===== src/rtl/scroll_pkg.sv =====
// Shared definitions for the scrolling message sequencer: state encoding,
// nibble width and the default step-period calculation.
package scroll_pkg;

    typedef enum logic [1:0] {
        ST_IDLE   = 2'd0,
        ST_SCROLL = 2'd1,
        ST_HOLD   = 2'd2,
        ST_PAUSED = 2'd3
    } state_t;

    localparam int NIBBLE_W = 4;

    // Widened so that FREQ*DELAY_MS does not overflow 32 bits.
    function automatic int default_delay(input int freq, input int delay_ms);
        longint prod;
        prod = longint'(freq) * longint'(delay_ms);
        return int'(prod / 1000);
    endfunction

endpackage


===== src/rtl/scroll_ctrl_step_timer.sv =====
// Step-period counter: counts 0..DELAY-1 while enabled, holds while disabled,
// and flags the terminal count combinationally so the caller acts on that edge.
module step_timer
    import scroll_pkg::*;
#(
    parameter int DELAY = 4
) (
    input  logic i_clk,
    input  logic i_rst_neg,
    input  logic i_clr,
    input  logic i_en,
    output logic o_term
);

    localparam int CNT_W = (DELAY > 1) ? $clog2(DELAY) : 1;

    logic [CNT_W-1:0] cnt_q;

    assign o_term = i_en && (cnt_q == CNT_W'(DELAY - 1));

    always_ff @(posedge i_clk) begin
        if (!i_rst_neg) begin
            cnt_q <= '0;
        end else if (i_clr) begin
            cnt_q <= '0;
        end else if (i_en) begin
            cnt_q <= o_term ? '0 : cnt_q + 1'b1;
        end
    end

endmodule


===== src/rtl/scroll_ctrl.sv =====
// Message scroll sequencer: owns the rotating hex buffer, dwells after each
// wrap-around, supports pause/resume and exposes the leftmost window to multi7.
module scroll_ctrl
    import scroll_pkg::*;
#(
    parameter int DISPLAYS   = 4,
    parameter int DIGITS     = 18,
    parameter int FREQ       = 27_000_000,
    parameter int DELAY_MS   = 300,
    parameter int DELAY      = default_delay(FREQ, DELAY_MS),
    parameter int HOLD_STEPS = 2
) (
    input  logic                         i_clk,
    input  logic                         i_rst_neg,
    input  logic                         i_load,
    input  logic [4*DIGITS-1:0]          i_message,
    input  logic                         i_pause,
    input  logic                         i_dir,
    output logic [4*DISPLAYS-1:0]        o_window,
    output logic [$clog2(DIGITS)-1:0]    o_offset,
    output logic                         o_step,
    output logic                         o_wrap,
    output logic [1:0]                   o_state
);

    localparam int MSG_W  = NIBBLE_W * DIGITS;
    localparam int WIN_W  = NIBBLE_W * DISPLAYS;
    localparam int OFF_W  = $clog2(DIGITS);
    localparam int HOLD_W = (HOLD_STEPS > 0) ? $clog2(HOLD_STEPS + 1) : 1;

    logic [MSG_W-1:0]  buf_q, buf_d;
    logic [OFF_W-1:0]  off_q, off_d;
    logic [HOLD_W-1:0] hold_q, hold_d;
    state_t            state_q, state_d;
    state_t            saved_q, saved_d;
    logic              step_q, step_d;
    logic              wrap_q, wrap_d;

    logic              timer_en;
    logic              step_evt;
    logic [OFF_W-1:0]  off_step;
    logic [HOLD_W-1:0] hold_inc;

    // The period only advances while actively scrolling or dwelling.
    assign timer_en = (state_q == ST_SCROLL) || (state_q == ST_HOLD);

    step_timer #(
        .DELAY (DELAY)
    ) u_timer (
        .i_clk     (i_clk),
        .i_rst_neg (i_rst_neg),
        .i_clr     (i_load),
        .i_en      (timer_en),
        .o_term    (step_evt)
    );

    assign hold_inc = hold_q + 1'b1;

    always_comb begin
        buf_d    = buf_q;
        off_d    = off_q;
        hold_d   = hold_q;
        state_d  = state_q;
        saved_d  = saved_q;
        step_d   = 1'b0;
        wrap_d   = 1'b0;
        off_step = off_q;

        if (i_load) begin
            buf_d   = i_message;
            off_d   = '0;
            hold_d  = '0;
            state_d = ST_SCROLL;
        end else begin
            case (state_q)
                ST_SCROLL: begin
                    if (step_evt) begin
                        if (!i_dir) begin
                            buf_d    = {buf_q[MSG_W-NIBBLE_W-1:0], buf_q[MSG_W-1 -: NIBBLE_W]};
                            off_step = (off_q == OFF_W'(DIGITS - 1)) ? '0 : off_q + 1'b1;
                        end else begin
                            buf_d    = {buf_q[NIBBLE_W-1:0], buf_q[MSG_W-1:NIBBLE_W]};
                            off_step = (off_q == '0) ? OFF_W'(DIGITS - 1) : off_q - 1'b1;
                        end
                        off_d  = off_step;
                        step_d = 1'b1;
                        if (off_step == '0) begin
                            wrap_d = 1'b1;
                            if (HOLD_STEPS > 0) begin
                                state_d = ST_HOLD;
                                hold_d  = '0;
                            end
                        end
                    end
                end
                ST_HOLD: begin
                    if (step_evt) begin
                        if (hold_inc == HOLD_W'(HOLD_STEPS)) begin
                            state_d = ST_SCROLL;
                            hold_d  = '0;
                        end else begin
                            hold_d = hold_inc;
                        end
                    end
                end
                default: ;
            endcase

            // Pause is evaluated after any step so a coincident step is kept.
            if (i_pause) begin
                if (state_q == ST_SCROLL || state_q == ST_HOLD) begin
                    saved_d = state_d;
                    state_d = ST_PAUSED;
                end else if (state_q == ST_PAUSED) begin
                    state_d = saved_q;
                end
            end
        end
    end

    always_ff @(posedge i_clk) begin
        if (!i_rst_neg) begin
            buf_q   <= '0;
            off_q   <= '0;
            hold_q  <= '0;
            state_q <= ST_IDLE;
            saved_q <= ST_IDLE;
            step_q  <= 1'b0;
            wrap_q  <= 1'b0;
        end else begin
            buf_q   <= buf_d;
            off_q   <= off_d;
            hold_q  <= hold_d;
            state_q <= state_d;
            saved_q <= saved_d;
            step_q  <= step_d;
            wrap_q  <= wrap_d;
        end
    end

    assign o_window = buf_q[MSG_W-1 -: WIN_W];
    assign o_offset = off_q;
    assign o_step   = step_q;
    assign o_wrap   = wrap_q;
    assign o_state  = state_q;

endmodule


===== config.mk =====
export PLATFORM = ihp-sg13g2
export DESIGN_NAME = scroll_ctrl
export DESIGN_NICKNAME = d
export VERILOG_FILES = /design/src/rtl/scroll_pkg.sv /design/src/rtl/scroll_ctrl_step_timer.sv /design/src/rtl/scroll_ctrl.sv
export SDC_FILE = /design/constraint.sdc
export NUM_CORES = 1
export LEC_CHECK = 0
export BUFFER_PORTS_ARGS = -buffer_cell sg13g2_buf_1
export CAP_MARGIN = 20
export CORE_UTILIZATION = 43
export DETAILED_ROUTE_END_ITERATION = 10
export MAX_ROUTING_LAYER = Metal4
export PLACE_DENSITY = 0.63
export SYNTH_ARGS = -nofsm -noshare
export SYNTH_HDL_FRONTEND = slang
export SYNTH_HIERARCHICAL = 1
export SYNTH_SLANG_ARGS = --single-unit
export TNS_END_PERCENT = 5

===== constraint.sdc =====
create_clock -name i_clk -period 2.4 [get_ports i_clk]
set_input_delay 0.48 -clock i_clk [delete_from_list [all_inputs] [get_ports i_clk]]
set_output_delay 0.48 -clock i_clk [all_outputs]
set_load 0.005 [all_outputs]

==> results of run 1 <==
power groups by stage:
stage	combinational, mW	clock (mW)	sequential, mW
5_1_grt	0.346	1.61	2.56
6_report	0.303	1.51	2.55
4_1_cts	0.305	1.55	2.55
2_1_floorplan	0.222	0	2.56
3_5_place_dp	0.303	0	2.58
3_3_place_gp	0.302	0	2.57
cell families after synthesis:
family	Yosys count	synth area share
flops	108	0.428
simple gates	420	0.288
other cells	2	0.00117
compound gates	253	0.190
buf+inv	103	0.0686
xor+xnor	21	0.0246
cell usage in the layout (no fill, tap or decap), types with 10 or more instances in the layout:
cell type  synthesis  layout
xor2_1            10      10
nor2b_1           81      81
inv_1             14      18
xnor2_1           11      11
and2_1            80      80
a21oi_1          157     157
tiehi              2     108
nand4_1           14      14
buf_16             1      16
buf_1             72     198
dfrbpq_1         108     108
nor2_1           108     108
nand3_1           15      15
o21ai_1           80      80
nand2_1           88      88
critical path, cell delays in order (launching register included):
cell	delay, ns
dfrbpq_1	0.25
xor2_1	0.17
nand2_1	0.09
nor4_1	0.16
nand2b_2	0.13
inv_1	0.14
nor2b_1	0.18
nand2_1	0.11
buf_4	0.12
buf_1	0.14
buf_1	0.17
nor2_1	0.09
a21oi_1	0.05
o21ai_1	0.10
and2_1	0.11
worst max-delay path by stage:
stage                               start                      to
global placement    o_state[1]$_SDFF_PP0_  buf_q[49]$_SDFFE_PN0P_
finish              o_state[1]$_SDFF_PP0_  buf_q[30]$_SDFFE_PN0P_
detailed placement  o_state[1]$_SDFF_PP0_  buf_q[50]$_SDFFE_PN0P_
CTS                 o_state[1]$_SDFF_PP0_  buf_q[30]$_SDFFE_PN0P_
floorplan           o_state[1]$_SDFF_PP0_  buf_q[39]$_SDFFE_PN0P_
global route        o_state[1]$_SDFF_PP0_  buf_q[30]$_SDFFE_PN0P_
state kept, by name, summed over array words and instances, names as in the netlist:
register / cells
o_offset: 5
o_state: 2
saved_q: 2
o_step: 1
u_timer/cnt_q: 23
hold_q: 2
o_wrap: 1
buf_q: 72
final cells by class:
class	count	area, um^2	share of cell area
Clock buffer	17	749	0.0513
Clock inverter	4	21.8	0.00149
Inverter	14	76.2	0.00522
Multi-Input combinational cell	694	6220	0.426
Sequential cell	108	5290	0.362
Tie cell	108	784	0.0537
Timing Repair Buffer	200	1460	0.100
routing by layer:
layer,GRT usage,part of all wire
Metal2,0.185,0.51
Metal3,0.130,0.47
Metal4,0,0.019
Metal5,-,0
==> metrics.txt, run 1 <==
fin cells between 1k and 1.5k; TritonRoute pass-1 iters 4; r2r startpoint o_state[1]$_SDFF_PP0_; placed cells around 1.1k; wire length of the first global-routing pass between 30 and 40 mm; hold-critical path depth 2; CTS max path bufs 2; final hold slack between 0.2 and 0.3 ns; failing checks max-fanout violations; outcome finished with violations; RSZ-0062 raised after global routing no; number of max-cap violations 0; post-route cell area ~0.015 mm^2; Yosys top cell by area dfrbpq_1; endpoints failing setup 0; Post-synth top cells 157 x a21oi_1, 108 x dfrbpq_1, 108 x nor2_1; routed wire length on Metal3 roughly 11 mm; CP startpoint kind flop; post-route ant nets 0; Setup Buffers After CTS 0; CTS tree built; worst rel slew slack 0.884; critical path required time between 2 and 3 ns; Sequential Power Share 0.584; Iteration-0 DRC Markers approximately 290; WHS Endpoint hold_q[1]$_SDFFE_PP0P_; R2R depth 14; Arrival @ worst endpoint 2.30 ns; Final Max Slew Viols 0; cell-internal power approximately 3.6 mW; # fillers between 1.5k and 2k; P_leak 895 nW; power share of the combinational group 0.069; Hold Buf Count CTS 0; post-DR wirelength/cell a little over 20 um; max-fanout violation count 1; HP Start hold_q[1]$_SDFFE_PP0P_; Remaining DRCs 0; initial antenna violation count 0; Final Worst Setup Slack 0.278 ns; total track usage 0.107; Chip Height between 200 and 250 um; HP Class flop to flop; Root Buffer buf_8; NetSw 720 uW; H-Tree Depth 4; Inserted Diodes 0; clock skew around 0.009 ns; final core utilization 0.520; critical path peak fanout 8; Clk pin slew, worst setup/hold paths around 0.03 ns; CP Class flop to flop; period utilization 0.884; switching portion of total power 0.165; largest net degree at the start of global routing 17; Port Buffers ~100; Cells after Synth 907; worst skew pair latency 0.30 ns; Clock Power Share 0.347; routed via count approximately 6.1k; Synth warnings 4; Final min period around 2.1 ns; count of cell types in the netlist 35; GR Overflow Total 0; sequential-to-total area share from yosys stat 0.428; routability-driven placement congestion ratio approximately 0.65; setup_tns 0 ns; DP Area around 0.014 mm^2; FF-to-FF End buf_q[30]$_SDFFE_PN0P_; synthesized cell area 0.0124 mm^2; power per cell area 299 mW/mm^2; Worst setup EP type flop; vias in the first global route approximately 6.4k; Mean Syn Cell Area 13.6 um^2; die width approximately 200 um; vias per inst about 5.4; wl on Metal2 ~12 mm; # IOs approximately 100; worst-margin pin slew 0.291 ns; Yosys top cell area share 0.428; share of layout cells above drive strength 1 0.0253; Initial Util 0.440; post-cts resize count 0; Layout area overhead 18.0%; Reg2Reg Setup Slack 0.28 ns; Synth area leaders dfrbpq_1 43%, a21oi_1 12%, nor2_1 6.3%; Synth Register Bits ~110; fmax about 470 MHz; WL Metal4 458 um; core area ~0.028 mm^2; Pwr Total 4.37 mW; Die ar. 0.0419 mm^2; main flop type after synthesis dfrbpq_1; CTS Buf Count 17; final-report hold violation count 0; dpl ws 0.295 ns; drt total wl ~24 mm; CTS sink count 108; Tap Count 0; cell row count 44; post-DP HPWL about 19 mm; cell with the most instances after synthesis a21oi_1; worst vdd ir about 0.0034 V; Final #Nets ~1.2k
Power figures use the tool's default switching activity.
==> run 2, diff against run 1 <==
--- a/config.mk
+++ b/config.mk
@@ -10,7 +10,7 @@
 export CORE_UTILIZATION = 43
 export DETAILED_ROUTE_END_ITERATION = 10
 export MAX_ROUTING_LAYER = Metal4
-export PLACE_DENSITY = 0.63
+export PLACE_DENSITY = 0.67
 export SYNTH_ARGS = -nofsm -noshare
 export SYNTH_HDL_FRONTEND = slang
 export SYNTH_HIERARCHICAL = 1
==> metrics.txt, run 2 (synthesis results as in run 1) <==
outcome finished with violations; failing checks max-fanout violations; Layout area overhead 18.3%; fmax about 480 MHz; core area ~0.028 mm^2; WL Metal4 approximately 530 um; uppermost routed layer Metal4; Final Max Slew Viols 0; period utilization 0.866; worst vdd ir just over 0.01 V; total track usage 0.108; clock skew between 0.005 and 0.006 ns; FF-to-FF End buf_q[42]$_SDFFE_PN0P_; final core utilization 0.521; routed via count ~6.2k; max reg flops about 70; post-DP HPWL 19.2 mm; HP Start hold_q[1]$_SDFFE_PP0P_; r2r startpoint o_state[0]$_SDFF_PN0_; WHS Endpoint hold_q[1]$_SDFFE_PP0P_; Arrival @ worst endpoint 2.26 ns; GR Overflow Total 0; Reg2Reg Setup Slack around 0.32 ns; R2R depth 13; initial antenna violation count 0; Initial Util 0.440; final-report hold violation count 0; number of max-cap violations 0; Biggest register buf_q; CTS tree built; CP Class flop to flop; # fillers approximately 1.7k; Setup Buffers After CTS 0; vias per inst approximately 5.4; most common cell after layout, fill and taps aside buf_1; routed wire length on Metal3 10.8 mm; wire length of the first global-routing pass 38.6 mm; final hold slack between 0.3 and 0.4 ns; critical path peak fanout 8; Pwr Total 4.37 mW; drt total wl ~24 mm; Final min period 2.08 ns; Worst setup EP type flop; post-DR wirelength/cell slightly above 20 um; vias in the first global route roughly 6.4k; commonest non-fill, non-tap cells in the layout 196 x buf_1, 157 x a21oi_1, 108 x nor2_1, 108 x dfrbpq_1, 108 x tiehi; H-Tree Depth 4; max-fanout violation count 1; power per cell area ~300 mW/mm^2; Crit. Startpoint o_state[0]$_SDFF_PN0_; # IOs roughly 100; Iteration-0 DRC Markers between 200 and 250; P_leak ~880 nW; post-route ant nets 0; share of layout cells above drive strength 1 0.0296; worst skew pair latency around 0.3 ns; worst-margin pin slew ~0.3 ns; Final #Nets ~1.2k; HP Class flop to flop; wl on Metal2 ~12 mm; CTS Buf Count 17; worst rel slew slack 0.880; TritonRoute pass-1 iters 4; RSZ-0062 raised after global routing no; die width ~200 um; routability-driven placement congestion ratio approximately 0.67; Clk pin slew, worst setup/hold paths ~0.030 ns; setup_tns 0 ns; Hold Buf Count CTS 0; placed cells about 1.1k; endpoints failing setup 0; CP startpoint kind flop; Die ar. 0.0419 mm^2; hold-critical path depth 2; CTS sink count 108; post-cts resize count 0; CTS max path bufs 2; largest net degree at the start of global routing 17; critical path required time 2.58 ns; Inserted Diodes 0; Chip Height a little over 200 um; Tap Count 0; Port Buffers just over 100; Root Buffer buf_8; Remaining DRCs 0; fin cells around 1.1k; cell row count between 40 and 50
-- run 2: changes by cell type in the layout (fill, tap and decap cells not counted) --
cell	before	now
buf_2	1	3
nand2_1	88	87
nand2_2	1	2
buf_4	1	3
buf_1	198	196
-- run 2: power breakdown --
part           total, mW  internal, mW  switching, mW
registers           2.55          2.51         0.0387
logic              0.304         0.132          0.172
clock network       1.51          1.00          0.510
-- run 2: stage by stage --
step                area (um^2)  worst slack, ns
floorplan                 13100            0.480
global placement          13900            0.336
detailed placement        13900            0.209
CTS                       14600            0.193
global route              14600           0.0888
finish                    14600            0.321
-- run 2: layer usage --
layer   vias to the layer above  GRT usage
Metal3                      101      0.126
Metal2                     2645      0.193
Metal4                        0   0.000956
Metal5                        -          -
Metal1                     3454          -
-- run 2: worst max-delay path by stage --
stage,to,cells after the start,slack (ns)
final,buf_q[42]$_SDFFE_PN0P_,13,0.32
after global routing,buf_q[51]$_SDFFE_PN0P_,13,0.09
after CTS,buf_q[31]$_SDFFE_PN0P_,13,0.19
after detailed placement,buf_q[31]$_SDFFE_PN0P_,13,0.21
after global placement,buf_q[31]$_SDFFE_PN0P_,13,0.34
after floorplan,buf_q[39]$_SDFFE_PN0P_,16,0.48
-- run 2: final cells by class --
cell class	count	area, um^2	area share
clock buffers	17	749	0.0512
multi-input cells	694	6220	0.425
flip-flops and latches	108	5290	0.361
repair buffers	202	1490	0.102
clock inverters	4	21.8	0.00149
tie cells	108	784	0.0535
inverters	14	76.2	0.00521
-- run 2: worst max-delay path, cell delays in order, from the launching register on --
cell and delay [ns]:
dfrbpq_1 0.25, xor2_1 0.17, nand2_1 0.09, nor4_1 0.16, nand2b_2 0.15, inv_1 0.14, nor2b_1 0.19, nand2_2 0.17
buf_4 0.14, buf_1 0.13, nor2_1 0.08, a21oi_1 0.05, o21ai_1 0.12, and2_1 0.11
==> run 3, diff against run 2 <==
--- a/config.mk
+++ b/config.mk
@@ -9,6 +9,7 @@
 export CAP_MARGIN = 20
 export CORE_UTILIZATION = 43
 export DETAILED_ROUTE_END_ITERATION = 10
+export GPL_TIMING_DRIVEN = 0
 export MAX_ROUTING_LAYER = Metal4
 export PLACE_DENSITY = 0.67
 export SYNTH_ARGS = -nofsm -noshare
==> metrics.txt, run 3 (synthesis results as in run 1) <==
CTS max path bufs 2; CTS tree built; share of layout cells above drive strength 1 0.0508; TritonRoute pass-1 iters 6; Die ar. 0.0419 mm^2; CTS sink count approximately 110; endpoints failing setup 0; crit path buf inv count 10; commonest non-fill, non-tap cells in the layout 226 x buf_1, 157 x a21oi_1, 108 x nor2_1, 108 x dfrbpq_1, 108 x tiehi; die width 205 um; routed via count 6464; post-DR wirelength/cell 22.1 um; CP dominant cell by count buf_2; most common cell after layout, fill and taps aside buf_1; DP Area approximately 0.014 mm^2; clock skew 0.00500 ns; P_leak between 800 and 900 nW; GR Overflow Total 0; vias in the first global route approximately 6.7k; worst rel slew slack 0.878; core area 0.0281 mm^2; total track usage 0.119; # fillers about 1.7k; crit path max-delay cell type dfrbpq_1; Inserted Diodes 0; post-DP HPWL 20.7 mm; CP Class flop to flop; outcome finished with violations; max-fanout violation count 1; worst vdd ir about 0.004 V; failing checks max-fanout violations; post-route ant nets 0; number of max-cap violations 0; Worst path max stage delay 0.21 ns; Arrival @ worst endpoint roughly 2.5 ns; worst skew pair latency 0.30 ns; CP delay by family, top buffers and inverters; Worst setup EP type flop; placed cells 1175; final-report hold violation count 0; critical path peak fanout 8; dpl ws -0.447 ns; drt total wl about 27 mm; # IOs about 100; Final #Nets 1276; largest net degree at the start of global routing 17; cell row count 44; HP Class flop to flop; routability-driven placement congestion ratio about 0.67; max reg flops 72; setup_tns 0 ns; Clk pin slew, worst setup/hold paths approximately 0.030 ns; wire length of the first global-routing pass 41.9 mm; Final min period between 2 and 2.5 ns; Port Buffers 100; H-Tree Depth 4; fmax 438 MHz; Iteration-0 DRC Markers ~460; CP startpoint kind flop; CTS Buf Count 17; Biggest register buf_q; period utilization 0.952; Tap Count 0; power per cell area about 290 mW/mm^2; vias per inst approximately 5.4; final hold slack 0.280 ns; fin cells 1201; post-route cell area 0.0152 mm^2; Final Max Slew Viols 0; Layout area overhead 22.9%; crit-path cells buf_2 -> buf_4 -> xor2_1 -> buf_8 -> buf_4 -> nand2_2 -> nor4_2 -> nand2b_2 -> inv_2 -> nor2b_2 -> nand2_1 -> buf_4 -> buf_2 -> buf_2 -> buf_2 -> buf_2 -> a21o_1 -> a22oi_1 -> nor2_1; critical path required time around 2.6 ns; initial antenna violation count 0; Remaining DRCs 0; Final Worst Setup Slack ~0.12 ns; Chip Height between 200 and 250 um; Initial Util 0.440; worst-margin pin slew a little over 0.3 ns; Root Buffer buf_8
-- run 3: cell types whose count changed in the layout (fill, tap and decap cells not counted), sizes merged --
cell | previous run | this run
buf | 219 | 273
-- run 3: cell type report --
| class | count | area [um^2] | share of cell area |
|---|---|---|---|
| Buffer | 89 | 780 | 0.0513 |
| Tie cell | 108 | 784 | 0.0515 |
| Sequential cell | 108 | 5290 | 0.348 |
| Clock buffer | 17 | 749 | 0.0493 |
| Inverter | 14 | 78.0 | 0.00513 |
| Multi-Input combinational cell | 694 | 6240 | 0.410 |
| Clock inverter | 4 | 21.8 | 0.00143 |
| Timing Repair Buffer | 167 | 1270 | 0.0833 |
-- run 3: what timing repair did --
item                       in CTS  in global routing
resized for setup              14                 10
setup endpoints to repair      82                 64
pin swaps                       1                  0
setup buffers                   1                  2
hold buffers                    0                  0
-- run 3: power breakdown --
part	internal, mW	switching (mW)
sequential	2.51	0.0387
combinational	0.148	0.185
clock	1.00	0.518
total	3.66	0.742
-- run 3: stage by stage --
stage	power, mW	util
after floorplan	2.78	-
after global placement	2.88	0.494
after detailed placement	2.90	0.510
after CTS	4.44	0.539
after global routing	4.56	0.541
final	4.41	0.541
-- run 3: layer usage --
layer / GRT usage / vias to the layer above / wire [um]
Metal1: - / 3567 / -
Metal2: 0.210 / 2774 / 13600
Metal4: 0.00287 / 0 / 899
Metal5: - / - / 0
Metal3: 0.140 / 123 / 12100
-- run 3: tightest hold or removal path: cells and delay by family (launching register included) --
family | cells | cell delay [ns]
compound gates | 1 | 0.03
flops | 1 | 0.18
simple gates | 1 | 0.04
-- run 3: final timing paths --
| path | start | endpoint | slack, ns | cells past startpoint |
|---|---|---|---|---|
| worst max register to register | o_state[1]$_SDFF_PP0_ | o_offset[4]$_SDFFE_PP0P_ | 0.12 | 19 |
| worst min-delay path | hold_q[1]$_SDFFE_PP0P_ | hold_q[1]$_SDFFE_PP0P_ | 0.28 | 2 |
| worst max-delay path | o_state[1]$_SDFF_PP0_ | o_offset[4]$_SDFFE_PP0P_ | 0.12 | 19 |
| worst min register to register | hold_q[1]$_SDFFE_PP0P_ | hold_q[1]$_SDFFE_PP0P_ | 0.28 | 2 |
